[config.mk]
export PLATFORM = asap7
export DESIGN_NAME = instr_fetch_flat
export DESIGN_NICKNAME = d
export VERILOG_FILES = /design/src/rtl/instr_fetch_pkg.sv /design/src/rtl/instr_fetch_if.sv /design/src/rtl/instr_fetch_next_pc_sel.sv /design/src/rtl/instr_fetch.sv /design/src/flat_wrapper.sv
export SDC_FILE = /design/constraint.sdc
export NUM_CORES = 1
export LEC_CHECK = 0
export BUFFER_PORTS_ARGS = -buffer_cell BUFx2_ASAP7_75t_R
export CORE_MARGIN = 0.5
export CORE_UTILIZATION = 55
export CORNER = BC
export CTS_CLUSTER_SIZE = 24
export DETAILED_ROUTE_END_ITERATION = 12
export PLACE_DENSITY = 0.9
export SLEW_MARGIN = 25
export SYNTH_ARGS = -nofsm -noshare
export SYNTH_HDL_FRONTEND = slang
export SYNTH_SLANG_ARGS = --single-unit
[constraint.sdc]
# times in ps, capacitances in fF
create_clock -name clk -period 1150 [get_ports clk]
set_input_delay 230 -clock clk [delete_from_list [all_inputs] [get_ports clk]]
set_output_delay 230 -clock clk [all_outputs]
set_load 5 [all_outputs]
[src/rtl/instr_fetch_pkg.sv]
// rtl/instr_fetch_pkg.sv - opcode constants, fetch FSM encoding and reset NOP word
package instr_fetch_pkg;

  localparam logic [5:0] OP_R    = 6'b000000;
  localparam logic [5:0] OP_LW   = 6'b100011;
  localparam logic [5:0] OP_SW   = 6'b101011;
  localparam logic [5:0] OP_ADDI = 6'b001000;
  localparam logic [5:0] OP_ANDI = 6'b001100;
  localparam logic [5:0] OP_ORI  = 6'b001101;
  localparam logic [5:0] OP_BEQ  = 6'b000100;
  localparam logic [5:0] OP_J    = 6'b000010;
  localparam logic [5:0] OP_IDLE = 6'b111111;

  // Word held in the instruction register out of reset so the controller idles.
  localparam logic [31:0] NOP_WORD = {OP_IDLE, 26'd0};

  typedef enum logic [1:0] {
    ST_IDLE = 2'd0,
    ST_REQ  = 2'd1,
    ST_HOLD = 2'd2,
    ST_HALT = 2'd3
  } fetch_state_e;

  function automatic logic is_idle_op(input logic [31:0] word);
    return word[31:26] == OP_IDLE;
  endfunction

endpackage

[src/rtl/instr_fetch_if.sv]
// rtl/instr_fetch_if.sv - instruction memory port and decode handshake bundle
interface instr_fetch_if #(
  parameter int ADDR_W = 32
);

  logic              imem_req;
  logic [ADDR_W-1:0] imem_addr;
  logic [31:0]       imem_rdata;
  logic              imem_ready;
  logic [31:0]       instruction;
  logic              instr_valid;
  logic              instr_ready;
  logic              jump;
  logic              branch_taken;

  modport master (
    output imem_req,
    output imem_addr,
    input  imem_rdata,
    input  imem_ready,
    output instruction,
    output instr_valid,
    input  instr_ready,
    input  jump,
    input  branch_taken
  );

  modport slave (
    input  imem_req,
    input  imem_addr,
    output imem_rdata,
    output imem_ready,
    input  instruction,
    input  instr_valid,
    output instr_ready,
    output jump,
    output branch_taken
  );

endinterface

[src/rtl/instr_fetch_next_pc_sel.sv]
// rtl/instr_fetch_next_pc_sel.sv - next PC select: jump over taken branch over sequential
module next_pc_sel
  import instr_fetch_pkg::*;
#(
  parameter int ADDR_W = 32
) (
  input  logic [ADDR_W-1:0] pc_plus4,
  input  logic [31:0]       instruction,
  input  logic              jump,
  input  logic              branch_taken,
  output logic [ADDR_W-1:0] next_pc
);

  logic [ADDR_W-1:0] jump_target;
  logic [ADDR_W-1:0] branch_offset;
  logic [ADDR_W-1:0] branch_target;
  logic              unused_opcode;

  // Jump keeps the upper region of the sequential PC and replaces the rest.
  assign jump_target   = {pc_plus4[ADDR_W-1:28], instruction[25:0], 2'b00};
  assign branch_offset = {{(ADDR_W-18){instruction[15]}}, instruction[15:0], 2'b00};
  assign branch_target = pc_plus4 + branch_offset;
  assign unused_opcode = ^instruction[31:26];

  always_comb begin
    next_pc = pc_plus4;
    if (jump) begin
      next_pc = jump_target;
    end else if (branch_taken) begin
      next_pc = branch_target;
    end
  end

endmodule

[src/rtl/instr_fetch.sv]
// rtl/instr_fetch.sv - fetch stage: PC, instruction memory request, instruction register
module instr_fetch
  import instr_fetch_pkg::*;
#(
  parameter int              ADDR_W   = 32,
  parameter logic [ADDR_W-1:0] RESET_PC = '0
) (
  input  logic              clk,
  input  logic              reset,
  instr_fetch_if.master     bus,
  output logic [ADDR_W-1:0] pc,
  output logic [ADDR_W-1:0] pc_plus4,
  output logic              halted
);

  fetch_state_e      state_q, state_d;
  logic [ADDR_W-1:0] pc_q, pc_d;
  logic [31:0]       instr_q, instr_d;
  logic              valid_q, valid_d;
  logic              halted_q, halted_d;
  logic [ADDR_W-1:0] pc_inc;
  logic [ADDR_W-1:0] next_pc;
  logic              accept;

  assign pc_inc = pc_q + ADDR_W'(4);
  assign accept = valid_q && bus.instr_ready;

  next_pc_sel #(
    .ADDR_W(ADDR_W)
  ) u_next_pc_sel (
    .pc_plus4     (pc_inc),
    .instruction  (instr_q),
    .jump         (bus.jump),
    .branch_taken (bus.branch_taken),
    .next_pc      (next_pc)
  );

  always_comb begin
    state_d  = state_q;
    pc_d     = pc_q;
    instr_d  = instr_q;
    valid_d  = valid_q;
    halted_d = halted_q;
    case (state_q)
      ST_IDLE: begin
        state_d = ST_REQ;
      end
      ST_REQ: begin
        if (bus.imem_ready) begin
          instr_d = bus.imem_rdata;
          valid_d = 1'b1;
          state_d = ST_HOLD;
        end
      end
      ST_HOLD: begin
        // jump/branch_taken only matter on the accept edge.
        if (accept) begin
          valid_d = 1'b0;
          if (is_idle_op(instr_q)) begin
            state_d  = ST_HALT;
            halted_d = 1'b1;
          end else begin
            state_d = ST_REQ;
            pc_d    = next_pc;
          end
        end
      end
      ST_HALT: begin
        state_d = ST_HALT;
      end
      default: begin
        state_d = ST_IDLE;
      end
    endcase
  end

  always_ff @(posedge clk or negedge reset) begin
    if (!reset) begin
      state_q  <= ST_IDLE;
      pc_q     <= RESET_PC;
      instr_q  <= NOP_WORD;
      valid_q  <= 1'b0;
      halted_q <= 1'b0;
    end else begin
      state_q  <= state_d;
      pc_q     <= pc_d;
      instr_q  <= instr_d;
      valid_q  <= valid_d;
      halted_q <= halted_d;
    end
  end

  // Request is a pure decode of the state so reset drops it without a clock.
  assign bus.imem_req    = (state_q == ST_REQ);
  assign bus.imem_addr   = pc_q;
  assign bus.instruction = instr_q;
  assign bus.instr_valid = valid_q;
  assign pc              = pc_q;
  assign pc_plus4        = pc_inc;
  assign halted          = halted_q;

endmodule

[src/flat_wrapper.sv]
// flat-port wrapper written by rule: the top's interface ports become plain ports
module instr_fetch_flat import instr_fetch_pkg::*;
#(
  parameter int              ADDR_W   = 32,
  parameter logic [ADDR_W-1:0] RESET_PC = '0
)
  (clk, reset, pc, pc_plus4, halted, bus_imem_req, bus_imem_addr, bus_imem_rdata, bus_imem_ready, bus_instruction, bus_instr_valid, bus_instr_ready, bus_jump, bus_branch_taken);
  instr_fetch_if #(.ADDR_W(ADDR_W)) bus_i ();
  input  logic clk;
  input  logic reset;
  output logic [ADDR_W-1:0] pc;
  output logic [ADDR_W-1:0] pc_plus4;
  output logic halted;
  output wire logic [$bits(bus_i.imem_req)-1:0] bus_imem_req;
  output wire logic [$bits(bus_i.imem_addr)-1:0] bus_imem_addr;
  input wire logic [$bits(bus_i.imem_rdata)-1:0] bus_imem_rdata;
  input wire logic [$bits(bus_i.imem_ready)-1:0] bus_imem_ready;
  output wire logic [$bits(bus_i.instruction)-1:0] bus_instruction;
  output wire logic [$bits(bus_i.instr_valid)-1:0] bus_instr_valid;
  input wire logic [$bits(bus_i.instr_ready)-1:0] bus_instr_ready;
  input wire logic [$bits(bus_i.jump)-1:0] bus_jump;
  input wire logic [$bits(bus_i.branch_taken)-1:0] bus_branch_taken;
  assign bus_imem_req = bus_i.imem_req;
  assign bus_imem_addr = bus_i.imem_addr;
  assign bus_i.imem_rdata = bus_imem_rdata;
  assign bus_i.imem_ready = bus_imem_ready;
  assign bus_instruction = bus_i.instruction;
  assign bus_instr_valid = bus_i.instr_valid;
  assign bus_i.instr_ready = bus_instr_ready;
  assign bus_i.jump = bus_jump;
  assign bus_i.branch_taken = bus_branch_taken;
  instr_fetch #(.ADDR_W(ADDR_W), .RESET_PC(RESET_PC)) u_core (.clk(clk), .reset(reset), .bus(bus_i), .pc(pc), .pc_plus4(pc_plus4), .halted(halted));
endmodule
Word-level counts from Yosys, hierarchy flattened
Cells that the tools add are included.

operators by class
  bitwise gates (word level) = 1
  equal/unequal tests = 6
  reductions and logical operators = 8
  multiplexer cells = 9
  $add $sub $neg = 2

operators with widths
  kind                   number
  $mux 32                2
  $add 32x3->32 const B  1
  $add 32x32->32         1
  $reduce_and 3->1       3
  $pmux 2 s4             1
  $eq 6x6->1 const B     1
  $mux 2                 3
  $eq 2x2->1 const B     2
  $ne 2x1->1 const B     2
  $reduce_and 2->1       2
  $eq 2x1->1 const B     1
  $logic_not 2->1        1
  $mux 1                 2
  $pmux 1 s2             1
  $reduce_bool 2->1      1
  $logic_and 1x1->1      1
  $not 1->1              1

storage, ports and cells
  register bits = 68
  logic and storage cells = 31
  input bits = 38

Longest topological paths before layout
Gate-level depths: netlist of run 1.

  word-level depth = 4
  gate-level depth with buffers = 16
  depth with buffers taken out = 15

Cells and area by module
From an unflattened synthesis of run 1, not the netlist that was laid out.

second synthesis, totals
  cell total of the unflattened synthesis = 849
  area, all modules = 99.581 µm²

modules (own cells, without submodules)
  module       area an instance (µm²)  sequential area each (µm²)  cells an instance  instances
  instr_fetch  52.852                  25.777                      399                1
  next_pc_sel  46.729                  0.000                       450                1

Worst setup path before layout of run 1
OpenSTA, ideal clock, no wires.

  path type = reg-to-output
  start point = register u_core.pc_q[2], in the netlist u_core.bus.imem_addr[2]
  end point = output port pc_plus4[31]
  cell stages (with the launch flop) = 9
  path buffers = 2
  data required time = 920.0 ps
  setup slack = 637.0 ps
  arrival = 283.0 ps
  path through = DFFASRHQNx1 BUFx3 OR4x2 BUFx6f OR4x1 OR5x1 OR3x1 NOR2x1 XNOR2x2

on the way
  word-level cells in the longest chain between the ends = 1

RTL lines
  what                    RTL line            text
  from (decl)             instr_fetch.sv:17   logic [ADDR_W-1:0] pc_q, pc_d;
  from (signal assigned)  instr_fetch.sv:86   pc_q <= pc_d;
  $add 32x3->32           instr_fetch.sv:25   assign pc_inc = pc_q + ADDR_W'(4);
  to (decl)               flat_wrapper.sv:12  output logic [ADDR_W-1:0] pc_plus4;

Every way passes these cells.

Final worst setup path of run 1
  start point = register u_core.pc_q[2], in the netlist u_core.bus.imem_addr[2]
  end point = output port pc_plus4[30]

Same word-level chain as after synthesis.

==> impl_metrics.py, run 1 <==
metrics = {
    "synth": {
        "seq_area_frac_synth_pct": 26.5,
        "synthArstFlopShare_pct": 100,
        "syn_area_um2": 94.5,
        "yosysWarningCount": 1,
        "avgSynthCellArea_um2": 0.123,
        "ys_ff_latch": 66,
        "synth_cell_types": 49,
        "ys.flop_type": "DFFASRHQNx1",
        "synthCells": 771,
    },
    "cts": {
        "clkSlewWorstSetupHoldPaths_ps": 19,
        "cts_tree": "built",
        "root_buffer": "BUFx4",
        "cts_resized": 0,
        "h-tree-depth": 3,
        "numCtsBuffers": 9,
        "clock_path_buffers": 2,
        "clk_latency_ps": 49,
        "cts.sinks": 66,
        "hold_buffers": 0,
        "postCtsSetupRepairBufs": 0,
    },
    "setup_path": {
        "r2r_cells": 15,
        "required_ps": 920,
        "cp.arrival_ps": 374,
        "reg2reg_to": "u_core.bus.imem_addr[28]",
        "worst-setup-path-type": "reg2out",
        "critPathLaunchType": "flip-flop",
        "rr_startpoint": "u_core.bus.imem_addr[2]",
        "end_kind": "primary output",
        "crit_fanout": 23,
        "reg2reg_slack_ps": 703,
    },
    "drt": {
        "drt_iter0_markers": 205,
        "wl_per_cell_um": 2.10,
        "routed_wl_um": 2190,
        "drc_errors": 0,
        "ant_nets": 0,
        "firstDrtPassIters": 4,
        "vias": 7891,
        "post_drt_via_cell_ratio": 7.59,
    },
    "layout": {
        "antennaDiodeCount": 0,
        "layout_common_cells": "162 x BUFx2, 99 x INVx1, 73 x AO21x1",
        "drive_above_1_share_pct": 42.8,
        "layout_commonest_cell": "BUFx2",
        "nets": 978,
        "layout.cells.non_filler": 1039,
        "syn_to_final_growth_pct": 14.2,
        "design_area_um2": 108,
    },
    "floorplan": {
        "die_area_um2": 199,
        "die_y_um": 14.1,
        "core_area_um2": 169,
        "pin_count": 169,
        "core.rowCount": 48,
        "initial_utilization_pct": 56.0,
        "die_w_um": 14.1,
    },
    "pwr": {
        "finalPower_uw": 991,
        "cellLeakagePower_uw": 0.0600,
        "vdd_drop_max_mv": 2.00,
        "p_per_area_nw_per_um2": 9180,
    },
    "min_path": {
        "holdPathStages": 1,
        "holdPathEnd": "u_core.halted",
        "holdCritStartpoint": "u_core.halted",
        "hp-class": "reg2reg",
    },
    "global_routing": {
        "grt_start_max_net_pins": 40,
        "grt.total_usage_pct": 13.4,
        "grt_first_pass_wirelength_um": 3400,
        "grt_overflow_total": 0,
        "grt_pass1_vias": 7202,
    },
    "timing": {
        "skew_ps": 3.20,
        "setup_ws_ps": 546,
        "hold_viol_final": 0,
        "relSlewSlack_pct": 38.3,
        "finalSetupTns_ps": 0,
        "max_freq_mhz": 1660,
        "fin_crit_sh_pct": 52.5,
        "setup_viol_count_final": 0,
        "rsz0062_at_grt": "no",
        "period_needed_ps": 604,
        "drv_slew": 0,
        "worst-slew-pin-transition_ps": 197,
    },
    "flow_run": {
        "max_cap_viol_count": 0,
    },
    "placed_design": {
        "place_area_um2": 106,
        "portBuffers": 162,
        "place_congestion": 0.572,
        "pre_cts_ws_ps": 606,
        "dp.cells": 1023,
        "post-dp-hpwl_um": 1630,
    },
    "outcome": {
        "outcome": "finished clean",
    },
}
cell type report:
| cell class | instances | area (um^2) |
|---|---|---|
| Multi-Input combinational cell | 524 | 58.8 |
| Fill cell | 945 | 60.8 |
| Timing Repair Buffer | 163 | 11.9 |
| Sequential cell | 66 | 25.0 |
| Clock buffer | 10 | 1.15 |
| Clock inverter | 6 | 0.569 |
| Tap cell | 96 | 2.80 |
| Inverter | 102 | 4.52 |
| Tie cell | 72 | 3.15 |
critical path, stage by stage, from the launching register on:
cell,delay (ps)
DFFASRHQNx1,70
OR4x2,69
OR4x1,45
OR5x1,42
OR3x1,30
XNOR2x1,28
INVx3,10
BUFx2,20
metrics by stage:
step                      utilization, %  hold slack (ps)
after floorplan                        -             35.9
after global placement              62.9             37.1
after detailed placement            62.9             37.6
after CTS                           64.0             37.7
after global routing                64.0             39.4
final                               64.0             37.1
where the power goes:
group,internal (uW),switching (uW),total [uW]
clock network,28.3,38.4,66.7
registers,138,58.1,196
logic,328,400,728
routing by layer:
metal  track usage (%)  vias up  routed length [um]
M1                   -     2883                   -
M2                31.1     4274                 762
M3                27.7      608                1090
M4                2.86      126                 256
M5                3.69        0                  78
M6                   0        0                   0
M7                   0        -                   0
cell families (layout without fill, tap and decap cells):
kind of cell / count (synthesis) / in the layout / synth area share [%]
AOI/OAI and AO/OA: 218 / 218 / 27.3
xor gates and xnor gates: 58 / 58 / 9.95
other: 2 / 72 / 0.0926
and+or+nand+nor: 243 / 243 / 24.1
adders and majority gates: 5 / 5 / 0.849
DFF: 66 / 66 / 26.5
buffers and inverters: 179 / 281 / 11.2
Yosys cell counts, types with 4 or more instances:
| master | instances | area (um^2) |
|---|---|---|
| AO211x2 | 6 | 1.40 |
| BUFx2 | 68 | 4.96 |
| NOR3x1 | 6 | 0.962 |
| OR5x1 | 10 | 1.17 |
| AO21x1 | 73 | 6.39 |
| OR2x2 | 20 | 1.75 |
| DFFASRHQNx1 | 66 | 25.0 |
| AO221x1 | 20 | 2.92 |
| AND2x2 | 59 | 5.16 |
| XNOR2x2 | 47 | 7.54 |
| AOI211x1 | 7 | 1.22 |
| OA31x2 | 5 | 1.09 |
| OR4x1 | 21 | 2.14 |
| OAI21x1 | 10 | 1.17 |
| NOR2x1 | 28 | 2.45 |
| XNOR2x1 | 7 | 1.22 |
| AO32x1 | 4 | 0.467 |
| OR3x1 | 36 | 3.15 |
| BUFx6f | 5 | 0.729 |
| XOR2x2 | 4 | 0.642 |
| AND4x1 | 5 | 0.510 |
| INVx1 | 99 | 4.33 |
| OA22x2 | 5 | 0.729 |
| OA211x2 | 18 | 2.10 |
| AND3x1 | 27 | 2.36 |
| NAND2x1 | 25 | 2.19 |
| AOI21x1 | 8 | 0.933 |
| OA21x2 | 44 | 4.49 |
worst max-delay path by stage:
stage | from | endpoint | slack (ps) | depth (start not counted)
floorplan | u_core.bus.imem_addr[2] | pc_plus4[31] | 637 | 8
global placement | u_core.bus.imem_addr[2] | pc_plus4[30] | 610 | 7
detailed placement | u_core.bus.imem_addr[2] | pc_plus4[30] | 606 | 7
CTS | u_core.bus.imem_addr[2] | pc_plus4[30] | 550 | 7
global route | u_core.bus.imem_addr[2] | pc_plus4[30] | 539 | 7
finish | u_core.bus.imem_addr[2] | pc_plus4[30] | 546 | 7
sequential cells by signal, indices dropped and copies added (netlist names):
| signal | flops |
|---|---|
| u_core.bus.instruction | 32 |
| u_core.halted | 1 |
| u_core.bus.imem_addr | 30 |
| u_core.bus.instr_valid | 1 |
| u_core.state_q | 2 |
(Power assumes the default switching activity.)
==> inputs of run 2 (changes only) <==
- ABC_AREA: default -> 1
- PLACE_DENSITY: 0.9 -> 0.89
- clock period: 1150 -> 570 ps (I/O delays scaled with it)
==> impl_metrics.py, run 2 <==
metrics = {
    "outcome": {
        "outcome": "finished clean",
    },
    "floorplan": {
        "die_y_um": 14.9,
        "die_area_um2": 221,
        "die_w_um": 14.9,
        "core.rowCount": 51,
        "pin_count": 169,
        "core_area_um2": 190,
        "initial_utilization_pct": 55.7,
    },
    "setup_path": {
        "reg2reg_slack_ps": 186,
        "r2r_cells": 13,
        "cp.arrival_ps": 352,
        "reg2reg_to": "u_core.bus.imem_addr[21]",
        "critPathLaunchType": "flip-flop",
        "cp_num_buf_inv": 3,
        "worst-setup-path-type": "reg2out",
        "end_kind": "primary output",
        "rr_startpoint": "u_core.bus.instruction[15]",
        "cp_slowest_cell": "DFFASRHQNx1",
        "required_ps": 456,
        "crit_chain": "NOR2x2 -> NAND2x2 -> NOR2x2 -> NAND2x2 -> NOR2x2 -> NAND3x1 -> INVx1 -> NAND2x1 -> XOR2x2 -> INVx1 -> BUFx2",
        "cp_top_family": "simple AND/OR/NAND/NOR gates",
        "path_common_cell": "NOR2x2",
        "critPathMaxStageDelay_ps": 59,
        "crit_fanout": 7,
    },
    "timing": {
        "finalSetupTns_ps": 0,
        "fin_crit_sh_pct": 81.8,
        "max_freq_mhz": 2140,
        "hold_viol_final": 0,
        "rsz0062_at_grt": "no",
        "setup_viol_count_final": 0,
        "relSlewSlack_pct": 40.3,
        "skew_ps": 3.43,
        "period_needed_ps": 466,
        "drv_slew": 0,
        "worst-slew-pin-transition_ps": 191,
        "worst_hold_slack_ps": 47.3,
    },
    "synth": {
        "synth_area_leaders": "DFFASRHQNx1 24%, NAND2x1 11%, NOR2x1 9.4%, OAI21x1 7.5%, AOI21x1 7.1%",
        "synth_cell_types": 34,
        "syn_area_um2": 106,
        "ys.flop_type": "DFFASRHQNx1",
        "ys_ff_latch": 66,
        "synth_top_cell_by_area": "DFFASRHQNx1",
        "synth_commonest_cells": "153 x INVx1, 128 x NAND2x1, 113 x NOR2x1",
        "synthArstFlopShare_pct": 100,
        "synth_top_cell_area_share_pct": 23.7,
        "post-synth-top-count-cell": "INVx1",
        "seq_area_frac_synth_pct": 23.7,
        "yosysWarningCount": 1,
        "synthCells": 941,
        "avgSynthCellArea_um2": 0.112,
    },
    "global_routing": {
        "grt_pass1_vias": 7889,
        "grt_overflow_total": 0,
        "grt_first_pass_wirelength_um": 3840,
        "grt_start_max_net_pins": 44,
        "grt.total_usage_pct": 13.5,
    },
    "pwr": {
        "cellLeakagePower_uw": 0.0634,
        "p_sw_uw": 1360,
        "sw_frac_of_total_pct": 56.9,
        "share_seq_of_total_power_pct": 15.7,
        "power_frac_comb_pct": 78.7,
        "finalPower_uw": 2400,
        "vdd_drop_max_mv": 4.05,
        "intPower_uw": 1030,
        "pwr-share-clk_pct": 5.5,
        "p_per_area_nw_per_um2": 19900,
    },
    "placed_design": {
        "place_area_um2": 119,
        "portBuffers": 162,
        "post-dp-hpwl_um": 1940,
        "place_congestion": 0.600,
    },
    "drt": {
        "routed_wl_um": 2420,
        "drt_iter0_markers": 154,
        "ant_nets": 0,
        "firstDrtPassIters": 4,
        "post_drt_via_cell_ratio": 7.03,
        "wl_per_cell_um": 1.97,
        "vias": 8638,
        "drc_errors": 0,
    },
    "cts": {
        "root_buffer": "BUFx4",
        "h-tree-depth": 3,
        "cts_tree": "built",
        "clk_latency_ps": 48,
        "cts.sinks": 66,
        "cts_resized": 0,
        "clkSlewWorstSetupHoldPaths_ps": 16,
        "clock_path_buffers": 2,
        "hold_buffers": 0,
        "postCtsSetupRepairBufs": 0,
        "numCtsBuffers": 9,
    },
    "layout": {
        "nets": 1161,
        "layout_common_cells": "164 x BUFx2, 153 x INVx1, 128 x NAND2x1",
        "design_area_um2": 121,
        "drive_above_1_share_pct": 25.7,
        "syn_to_final_growth_pct": 14.2,
        "largest_reg_flops": 32,
        "layout_commonest_cell": "BUFx2",
        "antennaDiodeCount": 0,
    },
    "min_path": {
        "holdCritStartpoint": "u_core.bus.instruction[22]",
        "hp-class": "reg2reg",
        "holdPathStages": 3,
        "holdPathEnd": "u_core.bus.imem_addr[24]",
    },
    "flow_run": {
        "max_cap_viol_count": 0,
    },
}
## run 2: cell types whose count changed in the layout (fill, tap and decap cells not counted), moves of 44 or more
| cell | change |
|---|---|
| AND2x2 | -49 |
| NOR2x1 | +85 |
| NAND2x1 | +103 |
| OAI21x1 | +58 |
| XNOR2x2 | -44 |
| INVx1 | +54 |
| AOI21x1 | +56 |
## run 2: layer usage
metal,track usage (%),vias to the layer above,routed length (um)
M1,-,3258,-
M2,30.6,4560,782
M3,28.0,704,1210
M4,3.35,116,347
M5,3.43,0,75
M6,0,0,0
M7,0,-,0
## run 2: power groups by stage
stage	combinational (uW)	clock (uW)	sequential (uW)
3_5_place_dp	1880	0	382
6_report	1890	133	377
5_1_grt	1950	140	382
2_1_floorplan	1620	0	365
4_1_cts	1880	134	377
3_3_place_gp	1860	0	379
## run 2: final cells by class
class / count / area (um^2)
multi-input combinational: 649 / 68.7
tie: 72 / 3.15
sequential: 66 / 25.0
inverter: 157 / 6.93
clock inverter: 3 / 0.262
clock buffer: 13 / 1.47
tap: 102 / 2.97
timing repair buffer: 166 / 12.2
fill: 1033 / 69.0
## run 2: worst max-delay path by stage
| stage | endpoint | cells after the start | from |
|---|---|---|---|
| after detailed placement | pc_plus4[31] | 11 | u_core.bus.imem_addr[2] |
| after global placement | pc_plus4[31] | 11 | u_core.bus.imem_addr[2] |
| after floorplan | pc_plus4[31] | 10 | u_core.bus.imem_addr[2] |
| final | pc_plus4[31] | 11 | u_core.bus.imem_addr[2] |
| after CTS | pc_plus4[31] | 11 | u_core.bus.imem_addr[2] |
| after global routing | pc_plus4[31] | 11 | u_core.bus.imem_addr[2] |
## run 2: cells by family (layout without fill, tap and decap cells)
family | after synthesis | count (layout) | share of synthesized area, %
xor+xnor | 42 | 42 | 6.38
flops | 66 | 66 | 23.7
compound gates | 266 | 266 | 27.5
buf+inv | 224 | 339 | 11.2
simple gates | 338 | 338 | 30.6
other cells | 2 | 72 | 0.0828
fa+ha+maj | 3 | 3 | 0.511
## run 2: per-stage QoR
step	instances	util, %	setup slack, ps
6_report	1228	63.6	104
5_1_grt	1228	63.6	92.5
4_1_cts	1228	63.6	106
3_5_place_dp	1212	62.7	160
3_3_place_gp	1212	62.7	165
2_1_floorplan	1011	-	170
## run 2: worst register-to-register path, stage by stage, from the launching register on
cell and delay (ps):
DFFASRHQNx1 40, BUFx3 37, INVx1 96, AOI21x1 37
NOR2x2 22, INVx1 16, NOR2x1 17, NAND2x1 18
NOR2x1 13, NOR2x1 13, NAND2x1 12, XOR2x2 22
AO21x1 17, OAI21x1 10
